## src/rtl/fetch_stage_pkg.sv

```systemverilog
// ---------------------------------------------------------------------------
// fetch_stage_pkg
//   Shared processor definitions used by the instruction-fetch stage:
//   machine word width, NOP encoding, fetch FSM state encodings, the
//   slot entry layout (instruction + PC+1), and a small slot-count helper.
// ---------------------------------------------------------------------------
package fetch_stage_pkg;

  localparam int WORD_W = 32;

  // All-zero word is the architectural NOP.
  localparam logic [WORD_W-1:0] NOP = 32'h0;

  typedef enum logic [1:0] {
    ST_IDLE  = 2'd0,
    ST_FETCH = 2'd1,
    ST_DRAIN = 2'd2
  } fetch_state_e;

  typedef struct packed {
    logic [WORD_W-1:0] ir;
    logic [WORD_W-1:0] pc;
  } fetch_entry_t;

  // Number of occupied slots out of two.
  function automatic logic [1:0] count2(input logic a, input logic b);
    return {1'b0, a} + {1'b0, b};
  endfunction

endpackage

```

## src/rtl/fetch_skid.sv

```systemverilog
// ---------------------------------------------------------------------------
// fetch_skid
//   Output slot plus one skid slot for the fetch stage. A pushed instruction
//   lands in the output slot when that slot is empty or being consumed this
//   edge; otherwise it is parked in the skid slot. Consumption refills the
//   output slot from the skid slot first. Flush empties both slots.
//
// Ports
//   clock      : rising-edge clock
//   reset      : asynchronous active-low reset (clears valid flags)
//   push       : an instruction is delivered this edge
//   push_ir    : instruction word being pushed
//   push_pc    : PC+increment that goes with the pushed instruction
//   pop        : downstream latch accepts this edge (= ~stall)
//   flush      : discard both slots (redirect)
//   out_valid  : output slot holds a real instruction
//   out_ir     : output instruction, NOP when not valid
//   out_pc     : output PC+increment, 0 when not valid
//   skid_valid : skid slot occupied
// ---------------------------------------------------------------------------
module fetch_skid
  import fetch_stage_pkg::*;
(
  input  logic              clock,
  input  logic              reset,
  input  logic              push,
  input  logic [WORD_W-1:0] push_ir,
  input  logic [WORD_W-1:0] push_pc,
  input  logic              pop,
  input  logic              flush,
  output logic              out_valid,
  output logic [WORD_W-1:0] out_ir,
  output logic [WORD_W-1:0] out_pc,
  output logic              skid_valid
);

  logic         vld_p1;
  logic         skid_vld_p1;
  fetch_entry_t out_ent_p1;
  fetch_entry_t skid_ent_p1;
  fetch_entry_t push_ent;
  logic         take;

  assign push_ent = '{ir: push_ir, pc: push_pc};

  // Output slot can be (re)loaded when empty or consumed this edge.
  assign take = !vld_p1 || pop;

  // ---- slot stage: control (valid flags) ----
  always_ff @(posedge clock or negedge reset) begin
    if (!reset) begin
      vld_p1      <= 1'b0;
      skid_vld_p1 <= 1'b0;
    end else if (flush) begin
      vld_p1      <= 1'b0;
      skid_vld_p1 <= 1'b0;
    end else if (take) begin
      if (skid_vld_p1) begin
        vld_p1      <= 1'b1;
        skid_vld_p1 <= push;
      end else begin
        vld_p1      <= push;
        skid_vld_p1 <= 1'b0;
      end
    end else if (push) begin
      skid_vld_p1 <= 1'b1;
    end
  end

  // ---- slot stage: data (qualified by the valid flags, no reset) ----
  always_ff @(posedge clock) begin
    if (take) begin
      if (skid_vld_p1) begin
        out_ent_p1 <= skid_ent_p1;
        if (push) begin
          skid_ent_p1 <= push_ent;
        end
      end else if (push) begin
        out_ent_p1 <= push_ent;
      end
    end else if (push) begin
      skid_ent_p1 <= push_ent;
    end
  end

  // Invalid slots present NOP / zero PC so stale data never leaks downstream.
  assign out_valid  = vld_p1;
  assign out_ir     = vld_p1 ? out_ent_p1.ir : NOP;
  assign out_pc     = vld_p1 ? out_ent_p1.pc : '0;
  assign skid_valid = skid_vld_p1;

endmodule

```

## src/rtl/fetch_stage.sv

```systemverilog
// ---------------------------------------------------------------------------
// fetch_stage
//   Instruction-fetch stage: owns the program counter, drives the
//   instruction-memory request interface and hands each fetched instruction
//   with its PC+PC_INC to the fetch/decode latch through fetch_skid.
//   Redirects (taken branch/jump) flush both slots; a request already in
//   flight is drained and its response discarded before fetching the target.
//
// Parameters
//   RESET_PC : first fetch address after reset
//   PC_INC   : PC increment per instruction
//
// Ports
//   clock, reset          : clock; asynchronous active-low reset
//   stall                 : downstream latch not accepting
//   redirect_valid/_pc    : single-cycle redirect request and its target
//   imem_req/imem_addr    : memory request, held stable until imem_ready
//   imem_ready/imem_rdata : memory response
//   ir_out/pc_out/valid_out : instruction, PC+PC_INC and valid to F/D latch
//   perf_imem_wait        : cycles spent waiting on memory
//   perf_flush            : instructions discarded (slots + drained responses)
//
// Build option
//   FETCH_PERF_CNT_EN : when defined, the two perf counters are implemented;
//                       otherwise both perf outputs are tied to zero.
// ---------------------------------------------------------------------------
module fetch_stage
  import fetch_stage_pkg::*;
#(
  parameter logic [WORD_W-1:0] RESET_PC = 32'h0,
  parameter logic [WORD_W-1:0] PC_INC   = 32'd1
) (
  input  logic              clock,
  input  logic              reset,
  input  logic              stall,
  input  logic              redirect_valid,
  input  logic [WORD_W-1:0] redirect_pc,
  output logic              imem_req,
  output logic [WORD_W-1:0] imem_addr,
  input  logic              imem_ready,
  input  logic [WORD_W-1:0] imem_rdata,
  output logic [WORD_W-1:0] ir_out,
  output logic [WORD_W-1:0] pc_out,
  output logic              valid_out,
  output logic [WORD_W-1:0] perf_imem_wait,
  output logic [WORD_W-1:0] perf_flush
);

  fetch_state_e      state_q;
  fetch_state_e      state_d;
  logic [WORD_W-1:0] fetch_pc_q;
  logic [WORD_W-1:0] fetch_pc_d;
  logic [WORD_W-1:0] pending_pc_q;
  logic [WORD_W-1:0] pending_pc_d;
  logic              push;
  logic              flush;
  logic              out_valid;
  logic              skid_valid;

  // ---- fetch control: state register ----
  always_ff @(posedge clock or negedge reset) begin
    if (!reset) begin
      state_q    <= ST_IDLE;
      fetch_pc_q <= RESET_PC;
    end else begin
      state_q    <= state_d;
      fetch_pc_q <= fetch_pc_d;
    end
  end

  // Redirect target parked while a wrong-path request drains; only read in
  // DRAIN, which is always entered with a fresh value.
  always_ff @(posedge clock) begin
    pending_pc_q <= pending_pc_d;
  end

  // ---- fetch control: next state and request outputs ----
  always_comb begin
    state_d      = state_q;
    fetch_pc_d   = fetch_pc_q;
    pending_pc_d = pending_pc_q;
    imem_req     = 1'b0;
    push         = 1'b0;
    flush        = 1'b0;

    unique case (state_q)
      ST_IDLE: begin
        state_d = ST_FETCH;
      end
      ST_FETCH: begin
        // A full skid slot means nowhere to put another response. The skid
        // only fills on a response edge, so this never withdraws a request.
        imem_req = !skid_valid;
        if (imem_req && imem_ready) begin
          push       = 1'b1;
          fetch_pc_d = fetch_pc_q + PC_INC;
        end
      end
      ST_DRAIN: begin
        // fetch_pc still holds the wrong-path address, keeping imem_addr
        // stable until the abandoned response arrives.
        imem_req = 1'b1;
        if (imem_ready) begin
          state_d    = ST_FETCH;
          fetch_pc_d = pending_pc_q;
        end
      end
      default: begin
        state_d = ST_IDLE;
      end
    endcase

    // Redirect overrides everything above, including stall and any response.
    if (redirect_valid) begin
      flush = 1'b1;
      push  = 1'b0;
      if (imem_req && !imem_ready) begin
        state_d      = ST_DRAIN;
        fetch_pc_d   = fetch_pc_q;
        pending_pc_d = redirect_pc;
      end else begin
        state_d    = ST_FETCH;
        fetch_pc_d = redirect_pc;
      end
    end
  end

  assign imem_addr = fetch_pc_q;

  fetch_skid u_skid (
    .clock      (clock),
    .reset      (reset),
    .push       (push),
    .push_ir    (imem_rdata),
    .push_pc    (fetch_pc_q + PC_INC),
    .pop        (!stall),
    .flush      (flush),
    .out_valid  (out_valid),
    .out_ir     (ir_out),
    .out_pc     (pc_out),
    .skid_valid (skid_valid)
  );

  assign valid_out = out_valid;

`ifdef FETCH_PERF_CNT_EN
  logic [WORD_W-1:0] wait_cnt_q;
  logic [WORD_W-1:0] flush_cnt_q;
  logic [1:0]        slots_cleared;
  logic              resp_dropped;

  assign slots_cleared = redirect_valid ? count2(out_valid, skid_valid) : 2'd0;
  // A response is thrown away when it completes a drain or coincides with
  // a redirect.
  assign resp_dropped  = imem_req && imem_ready &&
                         (redirect_valid || (state_q == ST_DRAIN));

  // ---- perf counters (free-running, wrap) ----
  always_ff @(posedge clock or negedge reset) begin
    if (!reset) begin
      wait_cnt_q  <= '0;
      flush_cnt_q <= '0;
    end else begin
      if (imem_req && !imem_ready) begin
        wait_cnt_q <= wait_cnt_q + 1'b1;
      end
      flush_cnt_q <= flush_cnt_q + WORD_W'(slots_cleared) + WORD_W'(resp_dropped);
    end
  end

  assign perf_imem_wait = wait_cnt_q;
  assign perf_flush     = flush_cnt_q;
`else
  assign perf_imem_wait = '0;
  assign perf_flush     = '0;
`endif

endmodule

```

## config.mk

```make
export PLATFORM = asap7
export DESIGN_NAME = fetch_stage
export DESIGN_NICKNAME = d
export VERILOG_FILES = /design/src/rtl/fetch_stage_pkg.sv /design/src/rtl/fetch_skid.sv /design/src/rtl/fetch_stage.sv
export SDC_FILE = /design/constraint.sdc
export NUM_CORES = 1
export LEC_CHECK = 0
export ABC_AREA = 0
export BUFFER_PORTS_ARGS = -buffer_cell BUFx4_ASAP7_75t_R
export CAP_MARGIN = 15
export CORE_ASPECT_RATIO = 1.1
export CORE_MARGIN = 0.75
export CORE_UTILIZATION = 25
export CORNER = TC
export DETAILED_ROUTE_END_ITERATION = 12
export PLACE_DENSITY = 0.52
export SLEW_MARGIN = 40
export SYNTH_ARGS = -nofsm -noshare
export SYNTH_HDL_FRONTEND = slang
export SYNTH_SLANG_ARGS = --single-unit
```

## constraint.sdc

```tcl
# times in ps, capacitances in fF
create_clock -name clock -period 340 [get_ports clock]
set_input_delay 17 -clock clock [delete_from_list [all_inputs] [get_ports clock]]
set_output_delay 17 -clock clock [all_outputs]
set_load 0.5 [all_outputs]
```

; ---- Yosys cells after proc, flatten, opt, wreduce, memory -nomap -nowiden
; Cells that the tools add are included.
[totals]
register_bits = 196
input_bits = 69
[op_classes]
n_addsub = 1
n_eq_ne = 7
muxes = 28
n_reduce_logical = 16
[op_table]
columns = operator, n
row1 = two-way mux 64 bit, 5
row2 = two-way mux 32 bit, 6
row3 = case mux 32 bit (2 select lines), 1
row4 = adder 32 x 1 -> 32 bit (second input constant), 1
row5 = two-way mux 1 bit, 11
row6 = two-way mux 2 bit, 3
row7 = != test 3 bit (second input constant), 2
row8 = case mux 2 bit (3 select lines), 1
row9 = AND reduction 2 bit, 3
row10 = nonzero test 3 bit, 2
row11 = logical NOT 1 bit, 4
row12 = != test 2 bit (second input constant), 2
row13 = AND reduction 4 bit, 1
row14 = nonzero test 2 bit, 2
row15 = == test 2 x 1 -> 1 bit (second input constant), 1
row16 = == test 2 bit (second input constant), 1
row17 = logical AND 1 bit, 2
row18 = logical NOT 2 bit, 1
row19 = != test 2 x 1 -> 1 bit (second input constant), 1
row20 = case mux 1 bit (2 select lines), 1
row21 = logical OR 1 bit, 1

; ---- Depth between registers and ports, before layout
; Gate-level depths: netlist of the first run.
[depth]
depth_word = 8
ltp_mapped = 8
depth_no_buf = 5

; ---- Modules after synthesis
; A second synthesis of the first run with hierarchy kept.
[hier_totals]
cells_unflattened = 1124
hier_area_um2 = 147.900
[by_module_without_submodules]
columns = mod, instances, cells_per_inst, area_each_um2
row1 = fetch_skid, 1, 575, 81.794
row2 = fetch_stage, 1, 549, 66.106

; ---- Worst setup path after synthesis of the first run
; No wires, ideal clock.
[synth_path]
path_kind = reg-to-reg
startpoint = register fetch_pc_q[2] (netlist: imem_addr[2])
endpoint = register fetch_pc_q[20] (netlist: imem_addr[20])
setup_ps = 25.6
arrival_time_ps = 301.7
t_required_ps = 314.4
path_slack_ps = 12.7
stages_incl_launch_ff = 7
n_path_buf = 1
path_cell_list = DFFASRHQNx1 OR5x1 BUFx6f OR4x2 OR4x1 AO221x1 AOI22x1
[synth_between]
elab_chain_len = 4
[synth_lines]
columns = element, line_no
row1 = from (decl), fetch_stage.sv:51  ; logic [WORD_W-1:0] fetch_pc_q;
row2 = from (signal assigned), fetch_stage.sv:67  ; fetch_pc_q <= fetch_pc_d;
row3 = adder 32 x 1 -> 32 bit, fetch_stage.sv:96  ; fetch_pc_d = fetch_pc_q + PC_INC;
row4 = two-way mux 32 bit, fetch_stage.sv:94  ; if (imem_req && imem_ready) begin
row5 = case mux 32 bit (2 select lines), fetch_stage.sv:86  ; unique case (state_q)
row6 = two-way mux 32 bit, fetch_stage.sv:114  ; if (redirect_valid) begin
; No other way between the ends. The select of a mux whose other input is x is not followed.
; A chain may end at the register's enable or synchronous reset.

; ---- Worst setup path after layout of the first run
[layout_path]
startpoint = register fetch_pc_q[4] (netlist: imem_addr[4])
endpoint = register fetch_pc_q[20] (netlist: imem_addr[20])
; Same word-level chain as after synthesis.

==> impl_results.md, run 1 <==
* Worst-margin pin slew at 149 ps
* Register area at 60.3 sq um
* Dominant synthesized flop cell: DFFHQNx1
* DR vias at 11500
* Cell taking the most area after synthesis: DFFHQNx1
* GPL Wtd Cong at 0.545
* Starting Density at 25.1%
* Clock latency on the worst-skew pair at 86 ps
* Main combinational cell family by area after synthesis: compound AO/OA/AOI/OAI gates
* Vias/cell at 6.67
* Critical path startpoint category: flop
* Crit path max fanout at 6
* RSZ-0062 raised after global routing: no
* Gr ovfl total at 0
* Port Buffers at 166
* Count of unique library cells instantiated by Yosys at 40
* Clock sink total at 196
* Chip height at 27.0 um
* Area grow syn2layout at 30.9%
* Fin Clk Skew at 10.8 ps
* Yosys warnings at 1
* Synth Area per Inst at 0.133 sq um
* Final worst slack at 11.8 ps
* Synth Cell Area at 148 sq um
* FMAX at 3050 MHz
* # diodes at 0
* Compound-Gate Fraction of Synth Area at 26.0%
* Hold Crit Class: input pin to flop
* List of most frequent post-synthesis cells: DFFHQNx1 (160), BUFx2 (140), NAND2x1 (122)
* TritonRoute pass-1 iters at 4
* Largest cells by area after synthesis: DFFHQNx1 (32%), DFFASRHQNx1 (9.2%), NAND2x1 (7.2%)
* Xor-xnor portion of the synthesized cell area at 2.08%
* Worst Setup End Kind: flop
* Pre-CTS setup slack at 9.85 ps
* Layout cell share with drive strength beyond 1 at 44.4%
* Setup violators final at 0
* IO Pins at 231
* CTS buffer count at 17
* WS Path Type: flop to flop
* Final TNS setup at 0 ps
* H-Tree Level Count at 4
* Nets at 1596
* DPL Wire Length at 2790 um
* Initial DRC Count at 235
* Die Span X at 24.7 um
* Worst EP arrival at 392 ps
* Drc violations at 0
* Area of the multi-input gates at 74.0 sq um
* Clock buffer depth at 2
* Simple-gate portion of the synthesized area at 22.0%
* Max-slew violations at 0
* Fin crit share at 96.5%
* Outcome: complete, no violations
* WL/cell at 2.24 um
* Total of max-cap violations at 0
* Worst Path Required at 404 ps
* Row cnt at 94
* Design Power at 3040 uW
* Final Hold Viols at 0
* Most frequent cell after synthesis: DFFHQNx1
* CTS tree: done
* Clock-pin slew on the worst setup and hold paths at 15 ps
* First-pass GRT wire length at 5920 um
* Antenna viol nets, final at 0
* Yosys top cell area share at 31.6%
* Core box area at 588 sq um
* GRT Total Usage at 7.11%
* Pleak at 0.167 uW
* Fill count at 2732
* Max IR drop VDD at 4.21 mV
* Tmin final at 328 ps
* CTS root buf: BUFx8
* FF+latch count, synth at 196
* Seq/Total Area, Yosys at 40.8%
* Adder-cell share of the synthesized area at 0%
* Cell Pwr Density at 15700 nW/um^2
* Synth Instances at 1115
* Largest net degree at the start of global routing at 70
* Max_slew headroom at 53.6%
* Die Area at 666 sq um
* FFs w/ async S/R, synth at 18.4%
* Routed WL at 3870 um
* Vias in the first global route at 10600
-- layout by cell type (no fill, tap or decap), drive strengths merged, types with 6 or more instances in the layout --
| master | Yosys | layout |
|---|---|---|
| AND2 | 17 | 17 |
| AND3 | 23 | 23 |
| AO21 | 53 | 53 |
| AOI21 | 61 | 61 |
| AOI22 | 22 | 22 |
| BUF | 145 | 464 |
| DFFASRHQN | 36 | 36 |
| DFFHQN | 160 | 160 |
| INV | 58 | 65 |
| NAND2 | 122 | 122 |
| NOR2 | 109 | 109 |
| NOR3 | 6 | 6 |
| OA21 | 91 | 91 |
| OA211 | 60 | 60 |
| OAI21 | 21 | 21 |
| OAI22 | 6 | 6 |
| OR2 | 15 | 15 |
| OR3 | 39 | 39 |
| OR4 | 17 | 17 |
| TIEHI | 1 | 36 |
| TIELO | 1 | 64 |
| XNOR2 | 19 | 19 |
-- report_power, final --
part,switching [uW],internal [uW],leakage (uW)
clock network,295,421,0.0112
logic,448,595,0.113
registers,191,1090,0.0426
total,934,2110,0.167
-- repair_timing --
action	in CTS	in global routing
hold buffers	207	9
setup endpoints to repair	0	19
hold endpoints to repair	164	17
setup buffers	0	0
gates resized for setup	0	2
-- flip-flops by register name (all words and copies together), names as in the netlist --
| name | cells |
|---|---|
| u_skid.skid_ent_p1 | 64 |
| u_skid.out_valid | 1 |
| state_q | 2 |
| u_skid.skid_valid | 1 |
| imem_addr | 32 |
| u_skid.out_ent_p1 | 64 |
| pending_pc_q | 32 |
-- final timing paths --
| kind | startpoint | end | slack, ps | cells past startpoint |
|---|---|---|---|---|
| min in group asynchronous | reset | imem_addr[15] | 17 | 6 |
| min reg2reg | u_skid.skid_ent_p1[16] | u_skid.skid_ent_p1[16] | 52 | 1 |
| max | imem_addr[4] | imem_addr[20] | 12 | 5 |
| max in group asynchronous | reset | imem_addr[1] | 219 | 8 |
| min | redirect_pc[22] | imem_addr[22] | 4 | 5 |
| max reg2reg | imem_addr[4] | imem_addr[20] | 12 | 5 |
-- cells by family (layout without fill, tap and decap cells) --
| logic type | after synthesis | in the layout |
|---|---|---|
| buffers and inverters | 203 | 530 |
| DFF | 196 | 196 |
| AOI/OAI and AO/OA | 336 | 336 |
| and+or+nand+nor | 359 | 359 |
| other | 2 | 100 |
| xor gates and xnor gates | 19 | 19 |
-- layer usage --
metal / track usage [%] / routed length, um / up-vias
M7: 0 / 0 / -
M6: 0 / 0 / 0
M5: 1.71 / 98 / 0
M4: 2.84 / 316 / 117
M3: 13.1 / 1740 / 580
M2: 17.2 / 1720 / 6363
M1: - / - / 4458
-- metrics by stage --
stage                     hold slack [ps]  cells  util [%]  cell area [sq um]
final                                4.36   1728      32.9                193
after global routing               0.0561   1728      32.9                193
after CTS                          0.0345   1716      32.6                192
after detailed placement             39.0   1477      28.8                169
after global placement               39.3   1477      28.8                169
after floorplan                     -4.16   1213         -                152
-- layout make-up --
| cell class | instances | area share, % |
|---|---|---|
| tap | 188 | 2.83 |
| tie | 100 | 2.26 |
| multi-input combinational | 714 | 38.3 |
| clock buffer | 24 | 3.41 |
| timing repair buffer | 440 | 20.2 |
| inverter | 58 | 1.32 |
| sequential | 196 | 31.2 |
| clock inverter | 8 | 0.490 |
-- worst max-delay path, cell delays in order (launching register included) --
cell and delay [ps]:
DFFASRHQNx1 68, OR5x1 75, OR4x2 66, OR4x1 48, AO221x1 36, AOI22x1 15
Power figures use the tool's default switching activity.
==> run 2, diff against run 1 <==
CTS_BUF_LIST = BUFx8_ASAP7_75t_R   (was unset)
==> impl_results.md, run 2 (synthesis gave the netlist of run 1 again) <==
* Outcome: complete, no violations (unchanged)
* Cell Area, Placed at 169 sq um (unchanged)
* Hold buffers post-CTS at 135 (was 207)
* Cell Pwr Density at 14600 nW/um^2 (was 15700 nW/um^2)
* RSZ-0062 raised after global routing: no (unchanged)
* Die Area at 666 sq um (unchanged)
* Antenna viol nets, final at 0 (unchanged)
* Clock group share of total power at 16.5% (was 23.6%)
* Most common cell after layout, fill and taps aside: BUFx4 (was BUFx2)
* Post-CTS Resized at 0 (unchanged)
* Max IR drop VDD at 3.51 mV (was 4.21 mV)
* Setup violators final at 0 (unchanged)
* FMAX at 3030 MHz (was 3050 MHz)
* Switch share at 32.7% (was 30.7%)
* GRT Total Usage at 7.07% (was 7.11%)
* Layout cell share with drive strength beyond 1 at 41.6% (was 44.4%)
* Fill count at 2698 (was 2732)
* Worst EP arrival at 382 ps (was 392 ps)
* Fin Clk Skew at 8.99 ps (was 10.8 ps)
* Fin crit share at 97.1% (was 96.5%)
* Critical path startpoint category: flop (unchanged)
* # diodes at 0 (unchanged)
* Nets at 1524 (was 1596)
* Clock latency on the worst-skew pair at 74 ps (was 86 ps)
* Total of max-cap violations at 0 (unchanged)
* TritonRoute pass-1 iters at 4 (unchanged)
* Vias/cell at 6.79 (was 6.67)
* Tmin final at 330 ps (was 328 ps)
* Clock sink total at 196 (unchanged)
* Core box area at 588 sq um (unchanged)
* Worst Setup End Kind: flop (unchanged)
* Gate power share at 36.3% (was 34.3%)
* H-Tree Level Count at 4 (unchanged)
* Pleak at 0.156 uW (was 0.167 uW)
* Area of the multi-input gates at 74.0 sq um (about the same)
* Starting Density at 25.1% (unchanged)
* Final TNS setup at 0 ps (unchanged)
* Sequential power share at 47.2% (was 42.2%)
* CTS buffer count at 17 (unchanged)
* Row cnt at 94 (unchanged)
* Worst-margin pin slew at 148 ps (was 149 ps)
* CTS root buf: BUFx8 (unchanged)
* Gr ovfl total at 0 (unchanged)
* Port Buffers at 166 (unchanged)
* M3 wire len at 1700 um (was 1740 um)
* Initial DRC Count at 226 (was 235)
* Worst setup startpoint: imem_addr[4] (unchanged)
* Register area at 60.3 sq um (unchanged)
* Final Hold Viols at 0 (unchanged)
* RR Startpoint: imem_addr[4] (unchanged)
* Switch Pwr at 884 uW (was 934 uW)
* Vias in the first global route at 10200 (was 10600)
* Hold Path Depth at 5 (unchanged)
* R2R Setup Slk at 10 ps (was 12 ps)
* DR WL M4 at 298 um (was 316 um)
* Largest net degree at the start of global routing at 70 (unchanged)
* DR vias at 11200 (was 11500)
* Routed WL at 3850 um (was 3870 um)
* Biggest regs: u_skid.out_ent_p1 x64, u_skid.skid_ent_p1 x64 (unchanged)
* GPL Wtd Cong at 0.545 (unchanged)
* CTS tree: done (unchanged)
* Max_slew headroom at 53.8% (was 53.6%)
* DPL Wire Length at 2790 um (unchanged)
* Int Pwr at 1820 uW (was 2110 uW)
* Clock-pin slew on the worst setup and hold paths at 22 ps (was 15 ps)
* Critical Path End: imem_addr[20] (unchanged)
* WS Path Type: flop to flop (unchanged)
* Die Span X at 24.7 um (unchanged)
* Reg2reg path depth at 5 (unchanged)
* Max-slew violations at 0 (unchanged)
* Clock buffer depth at 2 (unchanged)
* WL M2 at 1740 um (was 1720 um)
* Final instance area at 185 sq um (was 193 sq um)
* Crit path max fanout at 6 (unchanged)
* Drc violations at 0 (unchanged)
* Hold Crit Class: input pin to flop (unchanged)
* First-pass GRT wire length at 5850 um (was 5920 um)
* Chip height at 27.0 um (unchanged)
* Worst r2r dst: imem_addr[20] (unchanged)
* Worst Path Required at 392 ps (was 404 ps)
* WL/cell at 2.33 um (was 2.24 um)
* Post-CTS Setup Bufs at 0 (unchanged)
* Area grow syn2layout at 25.1% (was 30.9%)
* Commonest cells after routing, fill and taps aside: BUFx4 (166), DFFHQNx1 (160), BUFx2 (144) (was BUFx2 (217), BUFx4 (166), DFFHQNx1 (160))
* IO Pins at 231 (unchanged)
==> run 2: cell count changes in the layout (fill, tap and decap cells not counted), sizes merged <==
cell,change
BUF,-79
INV,+7
==> run 2: stage by stage <==
stage	util, %	power [uW]	instances	hold WS (ps)	setup WS [ps]
final	31.4	2700	1656	6.37	9.94
after global routing	31.4	2810	1656	0.0564	2.28
after CTS	31.2	2720	1644	2.89	12.8
after detailed placement	28.8	2260	1477	39.0	9.85
after global placement	28.8	2260	1477	39.3	11.6
after floorplan	-	1980	1213	-4.16	12.7
==> run 2: worst min path at each step <==
stage | start | endpoint | slack, ps
floorplan | reset | imem_addr[0] | -4
global placement | reset | imem_addr[15] | 39
detailed placement | reset | imem_addr[16] | 39
CTS | redirect_pc[25] | pending_pc_q[25] | 3
global route | redirect_pc[8] | imem_addr[8] | 0.06
finish | redirect_pc[8] | imem_addr[8] | 6
==> run 2: layout make-up <==
type	instances	area share (%)
Inverter	58	1.38
Multi-Input combinational cell	714	40.0
Sequential cell	196	32.6
Timing Repair Buffer	368	18.3
Clock inverter	15	0.725
Tie cell	100	2.37
Clock buffer	17	1.61
Tap cell	188	2.97
==> run 2: power groups by stage <==
stage	Sequential (uW)	Combinational, uW	Clock [uW]
floorplan	1290	689	0
global route	1290	1040	480
global placement	1300	953	0
CTS	1280	986	458
finish	1280	981	447
detailed placement	1300	956	0
==> run 2: routing by layer <==
metal	vias up	track usage, %	part of all wire, %
M1	4314	-	-
M2	6242	17.4	45
M3	562	12.8	44
M4	124	2.62	7.7
M5	0	1.94	2.8
M6	0	0	0
M7	-	0	0
==> run 2: worst max-delay path, stage by stage, from the launching register on <==
cell,delay [ps]
DFFASRHQNx1,69
OR5x1,75
OR4x2,66
OR4x1,48
AO221x1,35
AOI22x1,15
==> run 3, diff against run 2 <==
PLACE_DENSITY = unset   (was 0.52)
==> impl_results.md, run 3 (synthesis gave the netlist of run 1 again) <==
* Clock group share of total power at 16.6% (was 16.5%)
* Fin Clk Skew at 5.80 ps (was 8.99 ps)
* First-pass GRT wire length at 5760 um (was 5850 um)
* Fin crit share at 95.0% (was 97.1%)
* Clock buffer depth at 2 (unchanged)
* Vias/cell at 6.77 (was 6.79)
* Row cnt at 94 (unchanged)
* # diodes at 0 (unchanged)
* DPL Wire Length at 2800 um (was 2790 um)
* Max IR drop VDD at 3.33 mV (was 3.51 mV)
* Sequential power share at 46.7% (was 47.2%)
* Die Area at 666 sq um (unchanged)
* Worst Path Required at 390 ps (was 392 ps)
* M3 wire len at 1710 um (was 1700 um)
* Util after Layout at 31.3% (was 31.4%)
* WL/cell at 2.31 um (was 2.33 um)
* Chip height at 27.0 um (unchanged)
* Worst hold margin at 6.65 ps (was 6.37 ps)
* Nets at 1517 (was 1524)
* Clock sink total at 196 (unchanged)
* Final worst slack at 16.9 ps (was 9.94 ps)
* Total of max-cap violations at 0 (unchanged)
* Fill count at 2624 (was 2698)
* RSZ-0062 raised after global routing: no (unchanged)
* CTS root buf: BUFx8 (unchanged)
* GRT Total Usage at 6.92% (was 7.07%)
* Pleak at 0.154 uW (was 0.156 uW)
* Max-slew violations at 0 (unchanged)
* Placed Cells at 1481 (was 1477)
* Antenna viol nets, final at 0 (unchanged)
* Non-filler instance count after layout at 1648 (was 1656)
* Tmin final at 323 ps (was 330 ps)
* CP max stage delay at 71 ps (was 75 ps)
* Switch share at 32.6% (was 32.7%)
* WS Path Type: flop to flop (unchanged)
* GPL Wtd Cong at 0.573 (was 0.545)
* TritonRoute pass-1 iters at 4 (unchanged)
* Post-CTS Setup Bufs at 0 (unchanged)
* Outcome: complete, no violations (unchanged)
* Area grow syn2layout at 24.4% (was 25.1%)
* Final TNS setup at 0 ps (unchanged)
* Pre-CTS setup slack at 19.2 ps (was 9.85 ps)
* FMAX at 3100 MHz (was 3030 MHz)
* DR WL M4 at 331 um (was 298 um)
* Core box area at 588 sq um (unchanged)
* Clock-pin slew on the worst setup and hold paths at 21 ps (was 22 ps)
* Max_slew headroom at 43.6% (was 53.8%)
* Layout cell share with drive strength beyond 1 at 41.2% (was 41.6%)
* Routed WL at 3810 um (was 3850 um)
* Cell Pwr Density at 14800 nW/um^2 (was 14600 nW/um^2)
* Final Hold Viols at 0 (unchanged)
* Clock latency on the worst-skew pair at 70 ps (was 74 ps)
* Worst-margin pin slew at 180 ps (was 148 ps)
* Worst Setup End Kind: flop (unchanged)
* CTS tree: done (unchanged)
* Most common cell after layout, fill and taps aside: BUFx4 (unchanged)
* Int Pwr at 1840 uW (was 1820 uW)
* H-Tree Level Count at 4 (unchanged)
* Drc violations at 0 (unchanged)
* Worst EP arrival at 373 ps (was 382 ps)
* Starting Density at 25.1% (unchanged)
* Switch Pwr at 887 uW (was 884 uW)
* Die Span X at 24.7 um (unchanged)
* Commonest cells after routing, fill and taps aside: BUFx4 (166), DFFHQNx1 (160), BUFx2 (136) (was BUFx4 (166), DFFHQNx1 (160), BUFx2 (144))
* Largest net degree at the start of global routing at 70 (unchanged)
* Gr ovfl total at 0 (unchanged)
* Hold Crit Class: input pin to asynchronous set/reset pin (was input pin to flop)
* Vias in the first global route at 10100 (was 10200)
* CTS buffer count at 17 (unchanged)
* Port Buffers at 166 (unchanged)
* Biggest regs: u_skid.out_ent_p1 x64, u_skid.skid_ent_p1 x64 (unchanged)
* Critical path startpoint category: flop (unchanged)
* WL M2 at 1660 um (was 1740 um)
* Initial DRC Count at 208 (was 226)
* Critical-path cell list: OR5x1, OR4x2, OR4x1, AO221x1, AOI22x1 (unchanged)
* Gate power share at 36.7% (was 36.3%)
* IO Pins at 231 (unchanged)
* Setup violators final at 0 (unchanged)
* Slowest cell on crit path: OR5x1 (unchanged)
* Crit path max fanout at 6 (unchanged)
* DR vias at 11200 (about the same)
-- run 3: worst paths after layout --
| check | from | end | slack [ps] | cells after the start |
|---|---|---|---|---|
| worst max-delay path | imem_addr[3] | imem_addr[20] | 17 | 5 |
| worst min-delay path | reset | imem_addr[30] | 7 | 3 |
| worst max register to register | imem_addr[3] | imem_addr[20] | 17 | 5 |
| worst min register to register | u_skid.skid_ent_p1[15] | u_skid.skid_ent_p1[15] | 52 | 1 |
| max in group asynchronous | reset | imem_addr[10] | 288 | 3 |
| min in group clock | redirect_pc[0] | imem_addr[0] | 9 | 4 |
-- run 3: power groups by stage --
stage | sequential (uW) | clock (uW) | combinational [uW]
after floorplan | 1290 | 0 | 689
after CTS | 1270 | 463 | 1000
after global placement | 1290 | 0 | 969
final | 1270 | 452 | 999
after detailed placement | 1300 | 0 | 973
after global routing | 1290 | 484 | 1050
-- run 3: layer usage --
layer  vias up  global-route usage (%)  share of wire [%]
M6           0                       0                  0
M4         128                    2.27                8.7
M2        6091                    17.2                 43
M5           0                    1.92                2.9
M3         647                    12.6                 45
M7           -                       0                  0
M1        4298                       -                  -
-- run 3: final cells by class --
cell class / instances / area (sq um) / area share (%)
sequential: 196 / 60.3 / 32.8
timing repair buffer: 361 / 32.9 / 17.9
clock inverter: 13 / 1.09 / 0.595
tap: 188 / 5.48 / 2.98
clock buffer: 18 / 3.15 / 1.71
inverter: 58 / 2.55 / 1.39
multi-input combinational: 714 / 74.0 / 40.3
tie: 100 / 4.37 / 2.38
-- run 3: through the flow --
step	area, sq um	power, uW
after floorplan	152	1980
after global placement	170	2260
after detailed placement	170	2270
after CTS	184	2740
after global routing	184	2820
final	184	2720
-- run 3: repair_timing --
item	4_1_cts	5_1_grt
gates resized for setup	0	0
hold buffers	136	0
endpoints found under the hold margin	161	0
-- run 3: worst max-delay path: cells and delay by family (launching register included) --
family / cells / cell delay (ps)
compound gates: 2 / 51
flops: 1 / 66
simple gates: 3 / 184
